This design was run with modified .lib files in place of the original ASAP7 PDK's. Gate delays, capacitances and power were changed (see the excerpt below), so these are not the results of the original ASAP7. The PDK's .lef, .gds and wire RC files are unchanged.

<file path="config.mk">
export PLATFORM = asap7
export DESIGN_NAME = color_frame_ctrl
export DESIGN_NICKNAME = d
export VERILOG_FILES = /design/src/rtl/color_ctrl_pkg.sv /design/src/rtl/gap_timer.sv /design/src/rtl/color_frame_ctrl.sv
export SDC_FILE = /design/constraint.sdc
export NUM_CORES = 1
export LEC_CHECK = 0
export BUFFER_PORTS_ARGS = -buffer_cell BUFx4_ASAP7_75t_R
export CAP_MARGIN = 20
export CORE_ASPECT_RATIO = 1.2
export CORE_MARGIN = 1
export CORE_UTILIZATION = 35
export CORNER = WC
export CTS_CLUSTER_DIAMETER = 25
export DETAILED_ROUTE_END_ITERATION = 12
export PLACE_DENSITY = 0.6
export SETUP_SLACK_MARGIN = 15.0
export SLEW_MARGIN = 20
export SYNTH_ARGS = -nofsm -noshare
export SYNTH_HDL_FRONTEND = slang
export SYNTH_SLANG_ARGS = --single-unit
export WC_NLDM_LIB_FILES = /design/modified/asap7sc7p5t_AO_RVT_SS_nldm_211120.lib /design/modified/asap7sc7p5t_INVBUF_RVT_SS_nldm_220122.lib /design/modified/asap7sc7p5t_OA_RVT_SS_nldm_211120.lib /design/modified/asap7sc7p5t_SIMPLE_RVT_SS_nldm_211120.lib /design/modified/asap7sc7p5t_SEQ_RVT_SS_nldm_220123.lib
</file>
<file path="constraint.sdc">
# times in ps, capacitances in fF
create_clock -name clk -period 850 [get_ports clk]
set_input_delay 85 -clock clk [delete_from_list [all_inputs] [get_ports clk]]
set_output_delay 85 -clock clk [all_outputs]
set_load 2 [all_outputs]
</file>
<file path="src/rtl/color_ctrl_pkg.sv">
// color_ctrl_pkg: shared encodings and constants for the color frame sequencer (CHECKSUM_EN adds the checksum state)
package color_ctrl_pkg;
  localparam logic [7:0] HEADER_DEF = 8'hAA;
  localparam int FRAME_LEN_PLAIN = 4;
  localparam int FRAME_LEN_CK = 5;
`ifdef CHECKSUM_EN
  localparam int FRAME_LEN = FRAME_LEN_CK;
  typedef enum logic [2:0] {
    IDLE   = 3'd0,
    GET_R  = 3'd1,
    GET_G  = 3'd2,
    GET_B  = 3'd3,
    GET_CK = 3'd4,
    APPLY  = 3'd5
  } state_t;
`else
  localparam int FRAME_LEN = FRAME_LEN_PLAIN;
  typedef enum logic [2:0] {
    IDLE  = 3'd0,
    GET_R = 3'd1,
    GET_G = 3'd2,
    GET_B = 3'd3,
    APPLY = 3'd5
  } state_t;
`endif
  function automatic logic [7:0] frame_ck(input logic [7:0] r, input logic [7:0] g, input logic [7:0] b);
    return r ^ g ^ b;
  endfunction
endpackage

</file>
<file path="src/rtl/gap_timer.sv">
// gap_timer: saturating inter-byte gap counter flagging the last cycle before timeout
module gap_timer #(
  parameter int TW          = 16,
  parameter int TIMEOUT_CYC = 50000
) (
  input  logic clk,
  input  logic reset,
  input  logic clr,
  input  logic en,
  output logic expired
);
  logic [TW-1:0] cnt_q, cnt_d;
  // next count: clear wins, otherwise count up and hold at the timeout value
  always_comb begin
    cnt_d = clr ? '0 : (en && cnt_q != TW'(TIMEOUT_CYC)) ? cnt_q + 1'b1 : cnt_q;
  end
  // counter register, async active-low reset
  always_ff @(posedge clk or negedge reset) begin
    if (!reset) cnt_q <= '0;
    else cnt_q <= cnt_d;
  end
  assign expired = cnt_q == TW'(TIMEOUT_CYC - 1);
endmodule

</file>
<file path="src/rtl/color_frame_ctrl.sv">
// color_frame_ctrl: parses [HEADER,R,G,B,(CK)] frames and commits RGB duties atomically (CHECKSUM_EN enables CK byte)
module color_frame_ctrl
  import color_ctrl_pkg::*;
#(
  parameter logic [7:0] HEADER      = HEADER_DEF,
  parameter int         TIMEOUT_CYC = 50000,
  parameter int         TW          = 16
) (
  input  logic       clk,
  input  logic       reset,
  input  logic [7:0] rx_data,
  input  logic       rx_valid,
  output logic [7:0] red_duty,
  output logic [7:0] green_duty,
  output logic [7:0] blue_duty,
  output logic       update,
  output logic       frame_err,
  output logic       busy
);
  state_t     state_q, state_d;
  logic [7:0] r_q, r_d, g_q, g_d, b_q, b_d;
  logic [7:0] red_q, red_d, green_q, green_d, blue_q, blue_d;
  logic       update_q, update_d, err_q, err_d;
  logic       expired, in_frame, hdr, timeout;

  assign in_frame = state_q != IDLE && state_q != APPLY;
  assign hdr      = rx_valid && rx_data == HEADER;
  assign timeout  = in_frame && expired && !rx_valid;

  gap_timer #(.TW(TW), .TIMEOUT_CYC(TIMEOUT_CYC)) u_gap_timer (
    .clk    (clk),
    .reset  (reset),
    .clr    (rx_valid || !in_frame),
    .en     (in_frame),
    .expired(expired)
  );

  // next-state, shadow capture, commit and pulse generation; a gap timeout overrides everything
  always_comb begin
    state_d  = state_q;
    r_d      = r_q;
    g_d      = g_q;
    b_d      = b_q;
    red_d    = red_q;
    green_d  = green_q;
    blue_d   = blue_q;
    update_d = 1'b0;
    err_d    = 1'b0;
    case (state_q)
      IDLE:  state_d = hdr ? GET_R : IDLE;
      GET_R: if (rx_valid) begin
        r_d     = rx_data;
        state_d = GET_G;
      end
      GET_G: if (rx_valid) begin
        g_d     = rx_data;
        state_d = GET_B;
      end
      GET_B: if (rx_valid) begin
        b_d     = rx_data;
`ifdef CHECKSUM_EN
        state_d = GET_CK;
`else
        state_d = APPLY;
`endif
      end
`ifdef CHECKSUM_EN
      GET_CK: if (rx_valid) begin
        state_d = rx_data == frame_ck(r_q, g_q, b_q) ? APPLY : IDLE;
        err_d   = rx_data != frame_ck(r_q, g_q, b_q);
      end
`endif
      APPLY: begin
        red_d    = r_q;
        green_d  = g_q;
        blue_d   = b_q;
        update_d = 1'b1;
        state_d  = hdr ? GET_R : IDLE;
      end
      default: state_d = IDLE;
    endcase
    if (timeout) begin
      state_d = IDLE;
      err_d   = 1'b1;
      r_d     = '0;
      g_d     = '0;
      b_d     = '0;
    end
  end

  // state, shadow, duty and pulse registers; reset drops any partial frame and zeroes duties
  always_ff @(posedge clk or negedge reset) begin
    if (!reset) begin
      state_q  <= IDLE;
      r_q      <= '0;
      g_q      <= '0;
      b_q      <= '0;
      red_q    <= '0;
      green_q  <= '0;
      blue_q   <= '0;
      update_q <= 1'b0;
      err_q    <= 1'b0;
    end else begin
      state_q  <= state_d;
      r_q      <= r_d;
      g_q      <= g_d;
      b_q      <= b_d;
      red_q    <= red_d;
      green_q  <= green_d;
      blue_q   <= blue_d;
      update_q <= update_d;
      err_q    <= err_d;
    end
  end

  assign red_duty   = red_q;
  assign green_duty = green_q;
  assign blue_duty  = blue_q;
  assign update     = update_q;
  assign frame_err  = err_q;
  assign busy       = state_q != IDLE;
endmodule
</file>
<file path="asap7_excerpts/config.mk">
# From asap7/config.mk (excerpt)
# The design's config.mk overrides what is set with ?=.
export DONT_USE_CELLS          = *x1p*_ASAP7* *xp*_ASAP7*
export DONT_USE_CELLS          += SDF* ICG*
export IO_PLACER_H             ?= M4
export IO_PLACER_V             ?= M5
export MIN_ROUTING_LAYER       ?= M2
export MIN_CLK_ROUTING_LAYER   ?= M4
export MAX_ROUTING_LAYER       ?= M7
</file>
<file path="asap7_excerpts/tech.lef">
# From asap7/lef/asap7_tech_1x_201209.lef (excerpt)
LAYER M2
  TYPE ROUTING ;
  DIRECTION HORIZONTAL ;
  WIDTH 0.018 ;
  PITCH 0.045 0.036 ;
END M2
LAYER M3
  TYPE ROUTING ;
  DIRECTION VERTICAL ;
  PITCH 0.036 ;
  WIDTH 0.018 ;
END M3
LAYER M4
  TYPE ROUTING ;
  DIRECTION HORIZONTAL ;
  PITCH 0.048 ;
  WIDTH 0.024 ;
END M4
LAYER M5
  TYPE ROUTING ;
  DIRECTION VERTICAL ;
  PITCH 0.048 ;
  WIDTH 0.024 ;
END M5
LAYER M6
  TYPE ROUTING ;
  DIRECTION HORIZONTAL ;
  PITCH 0.064 ;
  WIDTH 0.032 ;
END M6
LAYER M7
  TYPE ROUTING ;
  DIRECTION VERTICAL ;
  PITCH 0.064 ;
  WIDTH 0.032 ;
  TYPE ROUTING ;
  DIRECTION VERTICAL ;
END M7
# From asap7/lef/asap7sc7p5t_28_R_1x_220121a.lef (excerpt)
SITE asap7sc7p5t
  CLASS CORE ;
  SIZE 0.054 BY 0.270 ;
END asap7sc7p5t
</file>
<file path="asap7_excerpts/setRC.tcl">
# From asap7/setRC.tcl (excerpt)
# kohm/um and fF/um, for estimates until the routed wires are extracted.
set_layer_rc -layer M2 -resistance 4.62311E-02 -capacitance 1.84542E-01
set_layer_rc -layer M3 -resistance 3.63251E-02 -capacitance 1.53955E-01
set_layer_rc -layer M4 -resistance 2.03083E-02 -capacitance 1.89434E-01
set_layer_rc -layer M5 -resistance 1.93005E-02 -capacitance 1.71593E-01
set_layer_rc -layer M6 -resistance 1.18619E-02 -capacitance 1.76146E-01
set_layer_rc -layer M7 -resistance 1.25311E-02 -capacitance 1.47030E-01
set_wire_rc -signal -resistance 3.23151E-02 -capacitance 1.73323E-01
set_wire_rc -clock -resistance 5.13971E-02 -capacitance 1.44549E-01
</file>
<file path="asap7_excerpts/modified/cells.lib">
/* modified .lib (not the original values) */
/* An excerpt, not the whole library; the values are the modified ones that the flow read. Cells:
   for some kinds of gate, the type with the most total area after synthesis (run 1). It also covers
   part of the worst setup path after layout (run 1). Some of that path's arcs have their delay
   table, with only the index points near the path's slews and loads. Where several tables fit an
   arc's edges, the slowest sets its delay; tables that set no delay on this path are left out. The
   other tables are samples, cut to their first index points. Units and nominal conditions, the same
   in each file, are given once. Everything else is left out. */
/* /design/modified/asap7sc7p5t_AO_RVT_SS_nldm_211120.lib (modified) */
library (asap7sc7p5t_AO_RVT_SS_nldm_211120) {
  delay_model : table_lookup;
  capacitive_load_unit (1,ff);
  leakage_power_unit : "1pW";
  time_unit : "1ps";
  voltage_unit : "1V";
  input_threshold_pct_fall : 50;
  input_threshold_pct_rise : 50;
  nom_voltage : 0.63;
  output_threshold_pct_fall : 50;
  output_threshold_pct_rise : 50;
  slew_lower_threshold_pct_fall : 10;
  slew_lower_threshold_pct_rise : 10;
  slew_upper_threshold_pct_fall : 90;
  slew_upper_threshold_pct_rise : 90;
  lu_table_template (delay_template_7x7_x1) {
    variable_1 : input_net_transition;
    variable_2 : total_output_net_capacitance;
  }
  cell (AOI21x1_ASAP7_75t_R) {
    area : 0.11664;
    leakage_power () {
      value : 1754.51;
    }
    pin (Y) {
      direction : output;
      function : "(!A1 * !B) + (!A2 * !B)";
      max_capacitance : 23.04;
      timing () {
        related_pin : "A1";
        timing_sense : negative_unate;
        timing_type : combinational;
        cell_rise (delay_template_7x7_x1) {
          index_1 ("5, 10, 20");
          index_2 ("0.36, 0.72");
          values ( \
            "8.19026, 9.86184", \
            "8.99871, 10.6825", \
            "10.5287, 12.2947" \
          );
        }
      }
    }
    pin (A1) {
      direction : input;
      capacitance : 1.29711;
    }
    pin (A2) {
      direction : input;
      capacitance : 1.11554;
    }
    pin (B) {
      direction : input;
      capacitance : 1.3436;
    }
  }
}
/* /design/modified/asap7sc7p5t_INVBUF_RVT_SS_nldm_220122.lib (modified) */
library (asap7sc7p5t_INVBUF_RVT_SS_nldm_211120) {
  lu_table_template (delay_template_7x7_x1) {
    variable_1 : input_net_transition;
    variable_2 : total_output_net_capacitance;
  }
  cell (BUFx2_ASAP7_75t_R) {
    area : 0.0729;
    leakage_power () {
      value : 3319.18;
    }
    pin (Y) {
      direction : output;
      function : "A";
      max_capacitance : 92.16;
      timing () {
        related_pin : "A";
        timing_sense : positive_unate;
        timing_type : combinational;
        cell_rise (delay_template_7x7_x1) {
          index_1 ("5, 10, 20");
          index_2 ("1.44, 2.88, 5.76");
          values ( \
            "16.1087, 19.6052, 25.9812", \
            "17.3608, 20.8729, 27.1833", \
            "19.732, 23.2125, 29.5943" \
          );
        }
      }
    }
    pin (A) {
      direction : input;
      capacitance : 0.58754;
    }
  }
  cell (INVx1_ASAP7_75t_R) {
    area : 0.04374;
    leakage_power () {
      value : 1081.95;
    }
    pin (Y) {
      direction : output;
      function : "!A";
      max_capacitance : 46.08;
      timing () {
        related_pin : "A";
        timing_sense : negative_unate;
        timing_type : combinational;
        cell_rise (delay_template_7x7_x1) {
          index_1 ("5, 10");
          index_2 ("0.72, 1.44");
          values ( \
            "9.93603, 14.6233", \
            "11.7055, 16.4251" \
          );
        }
      }
    }
    pin (A) {
      direction : input;
      capacitance : 0.555615;
    }
  }
}
/* /design/modified/asap7sc7p5t_OA_RVT_SS_nldm_211120.lib (modified) */
library (asap7sc7p5t_OA_RVT_SS_nldm_211120) {
  lu_table_template (delay_template_7x7_x1) {
    variable_1 : input_net_transition;
    variable_2 : total_output_net_capacitance;
  }
  power_lut_template (power_template_7x7_x1) {
    variable_1 : input_transition_time;
    variable_2 : total_output_net_capacitance;
  }
  cell (OA211x2_ASAP7_75t_R) {
    area : 0.11664;
    leakage_power () {
      value : 2693.66;
    }
    pin (Y) {
      direction : output;
      function : "(A1 * B * C) + (A2 * B * C)";
      max_capacitance : 92.16;
      timing () {
        related_pin : "A1";
        timing_sense : positive_unate;
        timing_type : combinational;
        cell_rise (delay_template_7x7_x1) {
          index_1 ("5, 10");
          index_2 ("1.44, 2.88, 5.76");
          values ( \
            "23.457, 27.5022, 34.2735", \
            "24.3173, 28.3525, 35.1321" \
          );
        }
      }
      internal_power () {
        related_pin : "C";
        when : "(!A1 * A2 * B)";
        rise_power (power_template_7x7_x1) {
          index_1 ("5, 10");
          index_2 ("1.44, 2.88, 5.76");
          values ( \
            "0.118247, 0.121346, 0.125752", \
            "0.117691, 0.120799, 0.125246" \
          );
        }
      }
    }
    pin (A1) {
      direction : input;
      capacitance : 0.524921;
    }
    pin (A2) {
      direction : input;
      capacitance : 0.558427;
    }
    pin (B) {
      direction : input;
      capacitance : 0.423333;
    }
    pin (C) {
      direction : input;
      capacitance : 0.435181;
    }
  }
}
/* /design/modified/asap7sc7p5t_SIMPLE_RVT_SS_nldm_211120.lib (modified) */
library (asap7sc7p5t_SIMPLE_RVT_SS_nldm_211120) {
  lu_table_template (delay_template_7x7_x1) {
    variable_1 : input_net_transition;
    variable_2 : total_output_net_capacitance;
  }
  power_lut_template (power_template_7x7_x1) {
    variable_1 : input_transition_time;
    variable_2 : total_output_net_capacitance;
  }
  cell (AND2x2_ASAP7_75t_R) {
    area : 0.08748;
    pin (Y) {
      direction : output;
      function : "(A * B)";
      max_capacitance : 92.16;
      timing () {
        related_pin : "B";
        timing_sense : positive_unate;
        timing_type : combinational;
        cell_rise (delay_template_7x7_x1) {
          index_1 ("10, 20, 40");
          index_2 ("1.44, 2.88");
          values ( \
            "16.5996, 19.7816", \
            "18.4029, 21.5762", \
            "21.9265, 25.0868" \
          );
        }
      }
    }
    pin (A) {
      direction : input;
      capacitance : 0.56832;
    }
    pin (B) {
      direction : input;
      capacitance : 0.622793;
    }
  }
  cell (AND3x1_ASAP7_75t_R) {
    area : 0.08748;
    leakage_power () {
      value : 1372.1;
    }
    pin (Y) {
      direction : output;
      function : "(A * B * C)";
      max_capacitance : 46.08;
    }
    pin (A) {
      direction : input;
      capacitance : 0.696808;
    }
    pin (B) {
      direction : input;
      capacitance : 0.649139;
    }
    pin (C) {
      direction : input;
      capacitance : 0.648136;
    }
  }
  cell (NAND2x1_ASAP7_75t_R) {
    area : 0.08748;
    leakage_power () {
      value : 1050.5;
    }
    pin (Y) {
      direction : output;
      function : "(!A) + (!B)";
      max_capacitance : 46.08;
      timing () {
        related_pin : "A";
        timing_sense : negative_unate;
        timing_type : combinational;
        cell_rise (delay_template_7x7_x1) {
          index_1 ("5, 10, 20");
          index_2 ("0.72, 1.44, 2.88");
          values ( \
            "9.35964, 12.3275, 18.138", \
            "10.3877, 13.381, 19.2157", \
            "12.5998, 15.5749, 21.4098" \
          );
        }
      }
      internal_power () {
        related_pin : "B";
        rise_power (power_template_7x7_x1) {
          index_1 ("5, 10, 20");
          index_2 ("0.72, 1.44, 2.88");
          values ( \
            "0.106835, 0.110177, 0.112608", \
            "0.102448, 0.106632, 0.10953", \
            "0.0990405, 0.101298, 0.105522" \
          );
        }
      }
    }
    pin (A) {
      direction : input;
      capacitance : 0.906401;
    }
    pin (B) {
      direction : input;
      capacitance : 0.905955;
    }
  }
  cell (NOR2x1_ASAP7_75t_R) {
    area : 0.08748;
    leakage_power () {
      value : 2096.42;
    }
    pin (Y) {
      direction : output;
      function : "(!A * !B)";
      max_capacitance : 46.08;
      timing () {
        related_pin : "A";
        timing_sense : negative_unate;
        timing_type : combinational;
        cell_rise (delay_template_7x7_x1) {
          index_1 ("5, 10, 20");
          index_2 ("0.72, 1.44, 2.88");
          values ( \
            "9.90074, 13.2023, 19.7334", \
            "11.0595, 14.3856, 20.9435", \
            "13.0656, 16.4165, 23.0143" \
          );
        }
      }
    }
    pin (A) {
      direction : input;
      capacitance : 1.31629;
    }
    pin (B) {
      direction : input;
      capacitance : 1.33792;
    }
  }
  cell (OR3x1_ASAP7_75t_R) {
    area : 0.08748;
    leakage_power () {
      value : 1165.69;
    }
    pin (Y) {
      direction : output;
      function : "(A) + (B) + (C)";
      max_capacitance : 46.08;
    }
    pin (A) {
      direction : input;
      capacitance : 0.61508;
    }
    pin (B) {
      direction : input;
      capacitance : 0.572211;
    }
    pin (C) {
      direction : input;
      capacitance : 0.572795;
    }
  }
  cell (OR4x2_ASAP7_75t_R) {
    area : 0.11664;
    pin (Y) {
      direction : output;
      function : "(A) + (B) + (C) + (D)";
      max_capacitance : 92.16;
      timing () {
        related_pin : "C";
        timing_sense : positive_unate;
        timing_type : combinational;
        cell_fall (delay_template_7x7_x1) {
          index_1 ("20, 40");
          index_2 ("2.88, 5.76");
          values ( \
            "56.6531, 64.7781", \
            "59.0631, 67.1957" \
          );
        }
      }
    }
    pin (A) {
      direction : input;
      capacitance : 0.618694;
    }
    pin (B) {
      direction : input;
      capacitance : 0.5687;
    }
    pin (C) {
      direction : input;
      capacitance : 0.566044;
    }
    pin (D) {
      direction : input;
      capacitance : 0.586079;
    }
  }
  cell (TIEHIx1_ASAP7_75t_R) {
    area : 0.04374;
    leakage_power () {
      value : 1.28651;
    }
    pin (H) {
      direction : output;
      function : "1";
    }
  }
  cell (XOR2x2_ASAP7_75t_R) {
    area : 0.16038;
    leakage_power () {
      value : 3982.75;
    }
    pin (Y) {
      direction : output;
      function : "(A * !B) + (!A * B)";
      max_capacitance : 92.16;
      timing () {
        related_pin : "B";
        timing_sense : negative_unate;
        timing_type : combinational;
        when : "A";
        cell_rise (delay_template_7x7_x1) {
          index_1 ("20, 40");
          index_2 ("1.44, 2.88");
          values ( \
            "57.555, 64.0168", \
            "64.728, 71.1719" \
          );
        }
      }
    }
    pin (A) {
      direction : input;
      capacitance : 1.1099;
    }
    pin (B) {
      direction : input;
      capacitance : 1.18051;
    }
  }
}
/* /design/modified/asap7sc7p5t_SEQ_RVT_SS_nldm_220123.lib (modified) */
library (asap7sc7p5t_SEQ_RVT_SS_nldm_220123) {
  lu_table_template (delay_template_7x7) {
    variable_1 : input_net_transition;
    variable_2 : total_output_net_capacitance;
  }
  power_lut_template (passive_power_template_7x1) {
    variable_1 : input_transition_time;
  }
  cell (DFFASRHQNx1_ASAP7_75t_R) {
    area : 0.37908;
    leakage_power () {
      value : 6567.2;
    }
    pin (QN) {
      direction : output;
      function : "IQN";
      max_capacitance : 46.08;
      timing () {
        related_pin : "CLK";
        timing_sense : non_unate;
        timing_type : rising_edge;
        cell_fall (delay_template_7x7) {
          index_1 ("20, 40");
          index_2 ("2.88, 5.76");
          values ( \
            "117.093, 139.076", \
            "124.491, 146.459" \
          );
        }
      }
    }
    pin (CLK) {
      direction : input;
      capacitance : 0.499079;
      internal_power () {
        when : "(!D * !RESETN * !SETN * !QN)";
        rise_power (passive_power_template_7x1) {
          index_1 ("5, 10, 20");
          values ( \
            "0.137974, 0.136952, 0.135334" \
          );
        }
      }
    }
    pin (D) {
      direction : input;
      capacitance : 0.606983;
    }
    pin (RESETN) {
      direction : input;
      capacitance : 0.809629;
    }
    pin (SETN) {
      direction : input;
      capacitance : 1.18037;
    }
    ff (IQN,IQNN) {
      clear : "!SETN";
      clocked_on : "CLK";
      next_state : "!D";
      preset : "!RESETN";
    }
  }
}
</file>
(results with the modified .lib)
======== Word level (Yosys, flattened, before mapping) ========
Cells that the tools add are included.
word-level totals
  word-level logic and storage cells ...... 59
  bits in registers ....................... 69
operators by class
  reduce and logical (&&, ||, !) cells .... 20
  equality and inequality tests ........... 11
  mux-type cells .......................... 17
  add/sub/neg operators ................... 1
operators by type and width
  operator                                       count
  2-to-1 mux 8 bit                               7
  2-to-1 mux 16 bit                              2
  adder 16 x 1 -> 16 bit, second input constant  1
  == test 16 bit, second input constant          1
  inequality test 16 bit, second input constant  1
  2-to-1 mux 3 bit                               4
  inequality test 3 bit, second input constant   4
  one-hot mux 3 bit (4 select lines)             1
  nonzero test 2 bit                             5
  == test 8 bit, second input constant           1
  == test 3 x 2 -> 1 bit, second input constant  2
  AND reduction 2 bit                            3
  logical AND 1 bit                              5
  == test 3 x 1 -> 1 bit, second input constant  1
  == test 3 bit, second input constant           1
  zero test 3 bit                                1
  2-to-1 mux 1 bit                               3
  AND reduction 3 bit                            1
  nonzero test 3 bit                             1
  zero test 1 bit                                2
  OR reduction 2 bit                             1
  logical OR 1 bit                               1

======== Logic depth before layout (Yosys ltp) ========
Gate-level depths: netlist (run 1).
  depth after elaboration ................. 6
  depth in mapped cells ................... 7
  depth with buffers taken out ............ 5

======== By module ========
A second synthesis (run 1) with hierarchy kept.
unflattened totals
  cell total of the unflattened synthesis .. 351
  area, all modules ....................... 51.467 um2
by module, submodules not included
  module            instances  cells an instance  area an instance (um2)  sequential area each (um2)
  color_frame_ctrl  1          260                38.258                  20.091
  gap_timer         1          91                 13.209                  6.065

======== Least setup slack after synthesis (run 1) ========
No wires, ideal clock.
  kind .................................... register to register
  from .................................... register u_gap_timer.cnt_q[0]
  to ...................................... register u_gap_timer.cnt_q[15]
  required time ........................... 815.5 ps
  setup time .............................. 34.5 ps
  setup slack ............................. 417.9 ps
  period minus slack after synthesis ...... 432.1 ps
  buffers on the path ..................... 0
  stages on the path, launching flop included .. 6
  arrival ................................. 397.6 ps
  cells stage by stage .................... DFFASRHQNx1 > OR5x2 > OR4x2 > OR5x2 > XOR2x2 > AND2x2
between the ends
  word-level cells in the longest chain between the ends .. 3
  elaborated cells on any way between the ends .. 6
RTL lines
  what                                                                     RTL line         RTL
  from (decl)                                                              gap_timer.sv:12  logic [TW-1:0] cnt_q, cnt_d;
  from (signal assigned)                                                   gap_timer.sv:20  else cnt_q <= cnt_d;
  adder 16 x 1 -> 16 bit / inequality test 16 bit (equally long branches)  gap_timer.sv:15  cnt_d = clr ? '0 : (en && cnt_q != TW'(TIMEOUT_CYC)) ? cnt_q + 1'b1 : cnt_q;
  2-to-1 mux 16 bit / logical AND 1 bit (equally long branches)            gap_timer.sv:15
  2-to-1 mux 16 bit / nonzero test 2 bit (equally long branches)           -
Parallel ways exist; a longest one is shown, timed or not. The select of a mux whose other input is x is not followed.
A chain may end at the register's enable or synchronous reset.

======== Worst setup path in the final report (run 1) ========
Same ends and word-level chain as after synthesis.

======== The excerpt's cells in the synthesized netlist (run 1) ========
instances and area
  cell                           count  area of all instances (um2)
  DFFASRHQNx1                    69     26.157
  NAND2x1                        63     5.511
  OA211x2                        26     3.033
  INVx1                          41     1.793
  AND3x1                         16     1.400
  BUFx2                          15     1.094
  OR3x1                          10     0.875
  OR4x2                          3      0.350
  XOR2x2                         2      0.321
  AND2x2                         3      0.262
  AOI21x1                        2      0.233
  NOR2x1                         2      0.175
  TIEHIx1                        1      0.044
  types not in the excerpt (10)  43     4.520
  total                          296    45.767

======== Cell delays on the worst setup path of the routed design (run 1) ========
Extracted parasitics: loads include the wires, and delays are computed at the effective capacitance, not at the whole load.
start of the path
  kind .................................... register to register
  clock arrival at the launching flip-flop .. 59.4 ps
arc by arc
  cell         pins     edge in and out  wire delay to the input (ps)  slew at the input (ps)  load (fF)  cell delay (ps)
  DFFASRHQNx1  CLK->QN  rise->fall       0.0                           24.2                    5.73       140.2
  OR5x2        A->Y     fall->fall       0.4                           94.4                    3.74       74.9
  OR4x2        C->Y     fall->fall       0.4                           33.4                    4.21       61.9
  OR5x2        E->Y     fall->fall       0.4                           31.5                    1.96       67.1
  XOR2x2       B->Y     fall->rise       0.1                           25.3                    0.64       55.9
  AND2x2       B->Y     rise->rise       0.0                           15.9                    0.64       15.9
at the end point
  arrival ................................. 476.7 ps
  required time ........................... 877.3 ps
  setup slack ............................. 400.6 ps

(results with the modified .lib)
==> flow_summary.toml, run 1 <==
[power_and_ir_drop]
power_uw = 232
p_per_area_nw_per_um2 = 4170
peakVddDrop_mv = 1.31
power_leakage_uw = 0.722

[flow_run]
cap_violations = 0

[setup_path]
r2r_slack_ps = 401
crit_start = "u_gap_timer.cnt_q[0]$_DFFE_PN0P_"
critPathKind = "flip-flop to flip-flop"
timing.rr.start = "u_gap_timer.cnt_q[0]$_DFFE_PN0P_"
setup.worst_path.start_class = "flip-flop"
end_kind = "flip-flop"
reg2regPathDepth = 5
cp_max_fo = 7
required_ps = 877
crit_arrival_ps = 477
crit_path_end = "u_gap_timer.cnt_q[15]$_DFFE_PN0P_"
r2r-end = "u_gap_timer.cnt_q[15]$_DFFE_PN0P_"

[sta]
worst_slew_margin_rel_pct = 33.8
whs_ps = 46.9
fin_tns_setup_ps = 0
final-setup-viol-count = 0
worstMarginPinSlew_ps = 212
hold_viol = 0
fmax_ghz = 2.23
rsz0062_at_grt = "false"
fin_crit_sh_pct = 52.9
min_period_ps = 449
slew_violations = 0
finClkSkew_ps = 4.63

[final_layout]
finalNetCount = 409
insertedDiodeCount = 0
drive_gt1_share_pct = 29.5
layout_common_cells = "69 x DFFASRHQNx1, 69 x TIEHIx1, 63 x NAND2x1, 46 x BUFx4, 43 x INVx1"
syn_to_final_growth_pct = 21.4

[logic_synthesis]
netlist_instances = 296
syn_area_per_cell_um2 = 0.155
ys_seq_area_share_pct = 57.2
yosysWarnings = 1
syn_area_um2 = 45.8
yosys_register_bits = 69
yosysUniqueCellTypes = 23

[drt]
drtAntennaViolNets = 0
vias = 2896
wl_per_cell_um = 1.55
via_per_inst = 5.85
drt_iter0_markers = 120
drc = 0
drt_first_pass_iters = 3
drt-total-wl_um = 768

[floorplanning]
core_area_um2 = 129
rows = 46
die_x_um = 12.4
die_h_um = 14.5
io_pins = 38
start_util_pct = 35.5
dieArea_um2 = 181

[cts]
h-tree-depth = 3
cts_tree = "built"
clock_latency_ps = 59
cts.clk_slew.worst_paths_ps = 24
cts_max_path_buffers = 2
holdBufCountCts = 0
cts_resized = 0
cts_root_buffer = "BUFx4"
cts_buffers = 9
post-cts-setup-buffer-count = 0
cts_sinks = 69

[place]
place_congestion = 0.511
place_hpwl_um = 521
portBuffers = 37

[grt]
grt_pass1_vias = 2656
grt_pass1_wl_um = 1280
grt_use_total_pct = 5.57
gr-total-overflow = 0
grt_max_degree = 70

[worst_hold_path]
min_path_type = "input port to asynchronous set/reset pin"

[run_status]
status = "complete, no violations"
-- worst max-delay path: stages (launching register included) --
cell	delay [ps]
DFFASRHQNx1	140
OR5x2	75
OR4x2	62
OR5x2	67
XOR2x2	56
AND2x2	16
-- synth_stat cells --
cell type | instances | area, µm²
AND2x2 | 3 | 0.262
AND3x1 | 16 | 1.40
AND4x1 | 3 | 0.306
AND5x1 | 1 | 0.117
AO21x1 | 1 | 0.0875
AOI21x1 | 2 | 0.233
BUFx2 | 15 | 1.09
DFFASRHQNx1 | 69 | 26.2
INVx1 | 41 | 1.79
NAND2x1 | 63 | 5.51
NOR2x1 | 2 | 0.175
OA211x2 | 26 | 3.03
OA21x2 | 26 | 2.65
OAI21x1 | 1 | 0.117
OR2x2 | 2 | 0.175
OR2x4 | 2 | 0.233
OR3x1 | 10 | 0.875
OR4x1 | 4 | 0.408
OR4x2 | 3 | 0.350
OR5x2 | 2 | 0.262
TIEHIx1 | 1 | 0.0437
XNOR2x2 | 1 | 0.160
XOR2x2 | 2 | 0.321
-- worst min path at each step --
stage,start,end,depth (start not counted)
detailed placement,b_q[2]$_DFFE_PN0P_,blue_duty[2]$_DFFE_PN0P_,2
global route,reset,green_duty[6]$_DFFE_PN0P_,1
finish,reset,green_duty[6]$_DFFE_PN0P_,1
floorplan,reset,b_q[0]$_DFFE_PN0P_,0
global placement,r_q[4]$_DFFE_PN0P_,red_duty[4]$_DFFE_PN0P_,2
CTS,reset,green_duty[6]$_DFFE_PN0P_,1
-- through the flow --
stage	cells	instance area, µm²	utilization (%)	worst slack, ps
final	495	55.6	43.2	401
after global placement	479	54.2	42.1	412
after global routing	495	55.6	43.2	381
after CTS	495	55.6	43.2	399
after detailed placement	479	54.2	42.1	405
after floorplan	364	48.7	-	418
-- report_power, final --
part / internal [µW] / total [µW] / leakage (µW) / switching, µW
logic: 52.9 / 96.6 / 0.437 / 43.3
registers: 67.2 / 85.8 / 0.249 / 18.4
clock network: 20.3 / 49.3 / 0.0364 / 29.0
total: 140 / 232 / 0.722 / 90.7
-- routing by layer --
metal | vias up | global-route usage [%] | routed length [µm]
M1 | 1106 | - | -
M2 | 1632 | 12.0 | 295
M4 | 34 | 1.51 | 49
M6 | 0 | 0 | 0
M3 | 124 | 11.0 | 387
M5 | 0 | 2.77 | 34
M7 | - | 0 | 0
-- layout make-up --
cell class              instances  area, µm²
multi-input cells             170       16.7
tie cells                      69       3.02
clock buffers                   9      0.919
well taps                      92       2.68
inverters                      41       1.79
fillers                       664       73.2
flip-flops and latches         69       26.2
repair buffers                 38       3.85
clock inverters                 7      0.481
-- sequential cells by signal, indices dropped and copies added (netlist names), 3 cells and up --
register	flops
u_gap_timer.cnt_q	16
b_q	8
blue_duty	8
g_q	8
green_duty	8
r_q	8
red_duty	8
state_q	3
-- cell families after synthesis --
| group | count (synthesis) | synth area share [%] |
|---|---|---|
| DFF | 69 | 57.2 |
| AOI/OAI and AO/OA | 56 | 13.4 |
| xor gates and xnor gates | 3 | 1.05 |
| buffers and inverters | 56 | 6.31 |
| other | 1 | 0.0956 |
| and+or+nand+nor | 111 | 22.0 |
Power figures use the tool's default switching activity.
==> run 2, diff against run 1 <==
clock period = 440 ps   (was 850 ps; I/O delays follow)
(results with the modified .lib)
==> run 2 against run 1 <==
Effect of this change:
- die area did not move
- via count rose by 2.0%
- sequential cell count did not move
- non-clock buffer count rose by 10
- sequential power rose by 86%
- critical path depth did not move
- final area rose by 2.2%
- fmax rose by 8.4%
- power rose by 110%
- combinational power rose by 100%
- critical path type unchanged
- critical endpoint unchanged
- largest cell class unchanged
- highest routed layer unchanged
==> flow_summary.toml, run 2 (synthesis results as in run 1) <==
[setup_path]
cp_slowest_cell = "DFFASRHQNx1"
setup.worst_path.start_class = "flip-flop"
required_ps = 468
r2r_slack_ps = 25
crit_arrival_ps = 442
crit_top_cell = "OR5x2"
cp_slowest_stage_delay_ps = 112
critPathKind = "flip-flop to flip-flop"
end_kind = "flip-flop"
timing.rr.start = "u_gap_timer.cnt_q[4]$_DFFE_PN0P_"
path_cells = "OR5x2 -> OR4x2 -> OR5x2 -> XOR2x2 -> AND2x2"
cp_max_fo = 6
crit_start = "u_gap_timer.cnt_q[4]$_DFFE_PN0P_"
r2r-end = "u_gap_timer.cnt_q[15]$_DFFE_PN0P_"
reg2regPathDepth = 5
crit_path_end = "u_gap_timer.cnt_q[15]$_DFFE_PN0P_"

[grt]
grt_use_total_pct = 5.54
grt_pass1_wl_um = 1280
gr-total-overflow = 0
grt_max_degree = 70
grt_pass1_vias = 2653

[place]
place_hpwl_um = 525
place_congestion = 0.510
portBuffers = 37

[floorplanning]
core_area_um2 = 129
dieArea_um2 = 181
io_pins = 38
start_util_pct = 35.5
die_x_um = 12.4
die_h_um = 14.5
rows = 46

[sta]
fmax_ghz = 2.41
slew_violations = 0
rsz0062_at_grt = "false"
finClkSkew_ps = 4.54
fin_crit_sh_pct = 94.2
worstMarginPinSlew_ps = 194
hold_viol = 0
worst_slew_margin_rel_pct = 39.3
min_period_ps = 415
fin_tns_setup_ps = 0
final-setup-viol-count = 0

[power_and_ir_drop]
intPower_uw = 295
seqPwrFrac_pct = 33.6
p_switching_uw = 180
p_per_area_nw_per_um2 = 8380
power_leakage_uw = 0.772
peakVddDrop_mv = 3.17
comb_power_share_pct = 41.3
power_uw = 476
swShare_pct = 37.9
p_clk_share_pct = 25.1

[cts]
cts_max_path_buffers = 2
holdBufCountCts = 0
clock_latency_ps = 60
post-cts-setup-buffer-count = 0
cts_resized = 0
cts_tree = "built"
cts_sinks = 69
cts.clk_slew.worst_paths_ps = 25
cts_root_buffer = "BUFx4"
cts_buffers = 9
h-tree-depth = 3

[final_layout]
largest_register_ffs = 16
layout_common_cells = "69 x DFFASRHQNx1, 69 x TIEHIx1, 63 x NAND2x1, 46 x BUFx4, 41 x INVx1"
fillers = 690
insertedDiodeCount = 0
syn_to_final_growth_pct = 24.1
post-route-util_pct = 44.1
finalNetCount = 419
drive_gt1_share_pct = 31.7
top_register = "u_gap_timer.cnt_q"

[flow_run]
cap_violations = 0

[worst_hold_path]
min_path_type = "input port to asynchronous set/reset pin"

[drt]
drt-total-wl_um = 781
drt_first_pass_iters = 3
drt_iter0_markers = 101
wl_per_cell_um = 1.55
vias = 2955
drtAntennaViolNets = 0
drc = 0
via_per_inst = 5.85

[run_status]
status = "complete, no violations"
[run 2: cell count changes in the layout (fill, tap and decap cells not counted)]
cell,previous run,this run
INVx4,0,3
INVx3,3,1
INVx6,1,0
BUFx6f,0,1
INVx1,43,41
BUFx2,1,10
BUFx12f,0,2
[run 2: metal layers]
layer	routed length, µm	track usage (%)	up-vias	part of all wire [%]
M2	307	12.4	1670	39
M7	0	0	-	0
M1	-	-	1126	-
M5	27	2.20	0	3.5
M3	387	10.7	123	50
M4	58	1.89	36	7.4
M6	0	0	0	0
[run 2: worst min path at each step]
| stage | slack [ps] | startpoint | cells after the start | endpoint |
|---|---|---|---|---|
| floorplan | 14 | reset | 0 | b_q[0]$_DFFE_PN0P_ |
| global placement | 79 | reset | 1 | green_duty[4]$_DFFE_PN0P_ |
| detailed placement | 79 | reset | 1 | green_duty[4]$_DFFE_PN0P_ |
| CTS | 9 | reset | 1 | green_duty[4]$_DFFE_PN0P_ |
| global route | 8 | reset | 1 | green_duty[4]$_DFFE_PN0P_ |
| finish | 0.4 | reset | 1 | green_duty[6]$_DFFE_PN0P_ |
[run 2: power by group through the flow]
stage               Combinational (µW)  Clock [µW]  Sequential, µW
floorplan                          133           0             161
global placement                   196           0             162
detailed placement                 197           0             162
CTS                                199         121             160
global route                       208         127             163
finish                             197         120             160
[run 2: per-stage QoR]
stage	instances	setup slack, ps	cell area (µm²)	hold slack [ps]
2_1_floorplan	364	7.88	48.7	13.8
3_3_place_gp	489	27.5	55.0	78.8
3_5_place_dp	489	25.6	55.0	79.1
4_1_cts	505	20.0	56.8	8.59
5_1_grt	505	19.8	56.8	7.58
6_report	505	25.5	56.8	0.417
[run 2: final cells by class]
class | count | area [µm²] | share of cell area, %
well taps | 92 | 2.68 | 4.72
clock buffers | 11 | 1.44 | 2.54
tie cells | 69 | 3.02 | 5.31
flip-flops and latches | 69 | 26.2 | 46.0
repair buffers | 48 | 4.65 | 8.19
inverters | 41 | 1.79 | 3.16
multi-input cells | 170 | 16.7 | 29.4
clock inverters | 5 | 0.394 | 0.693
[run 2: critical path, delay by kind of cell (launching register included)]
| kind | cells | cell delay (ps) |
|---|---|---|
| XOR/XNOR | 1 | 56 |
| flip-flops | 1 | 112 |
| AND/OR/NAND/NOR | 4 | 214 |
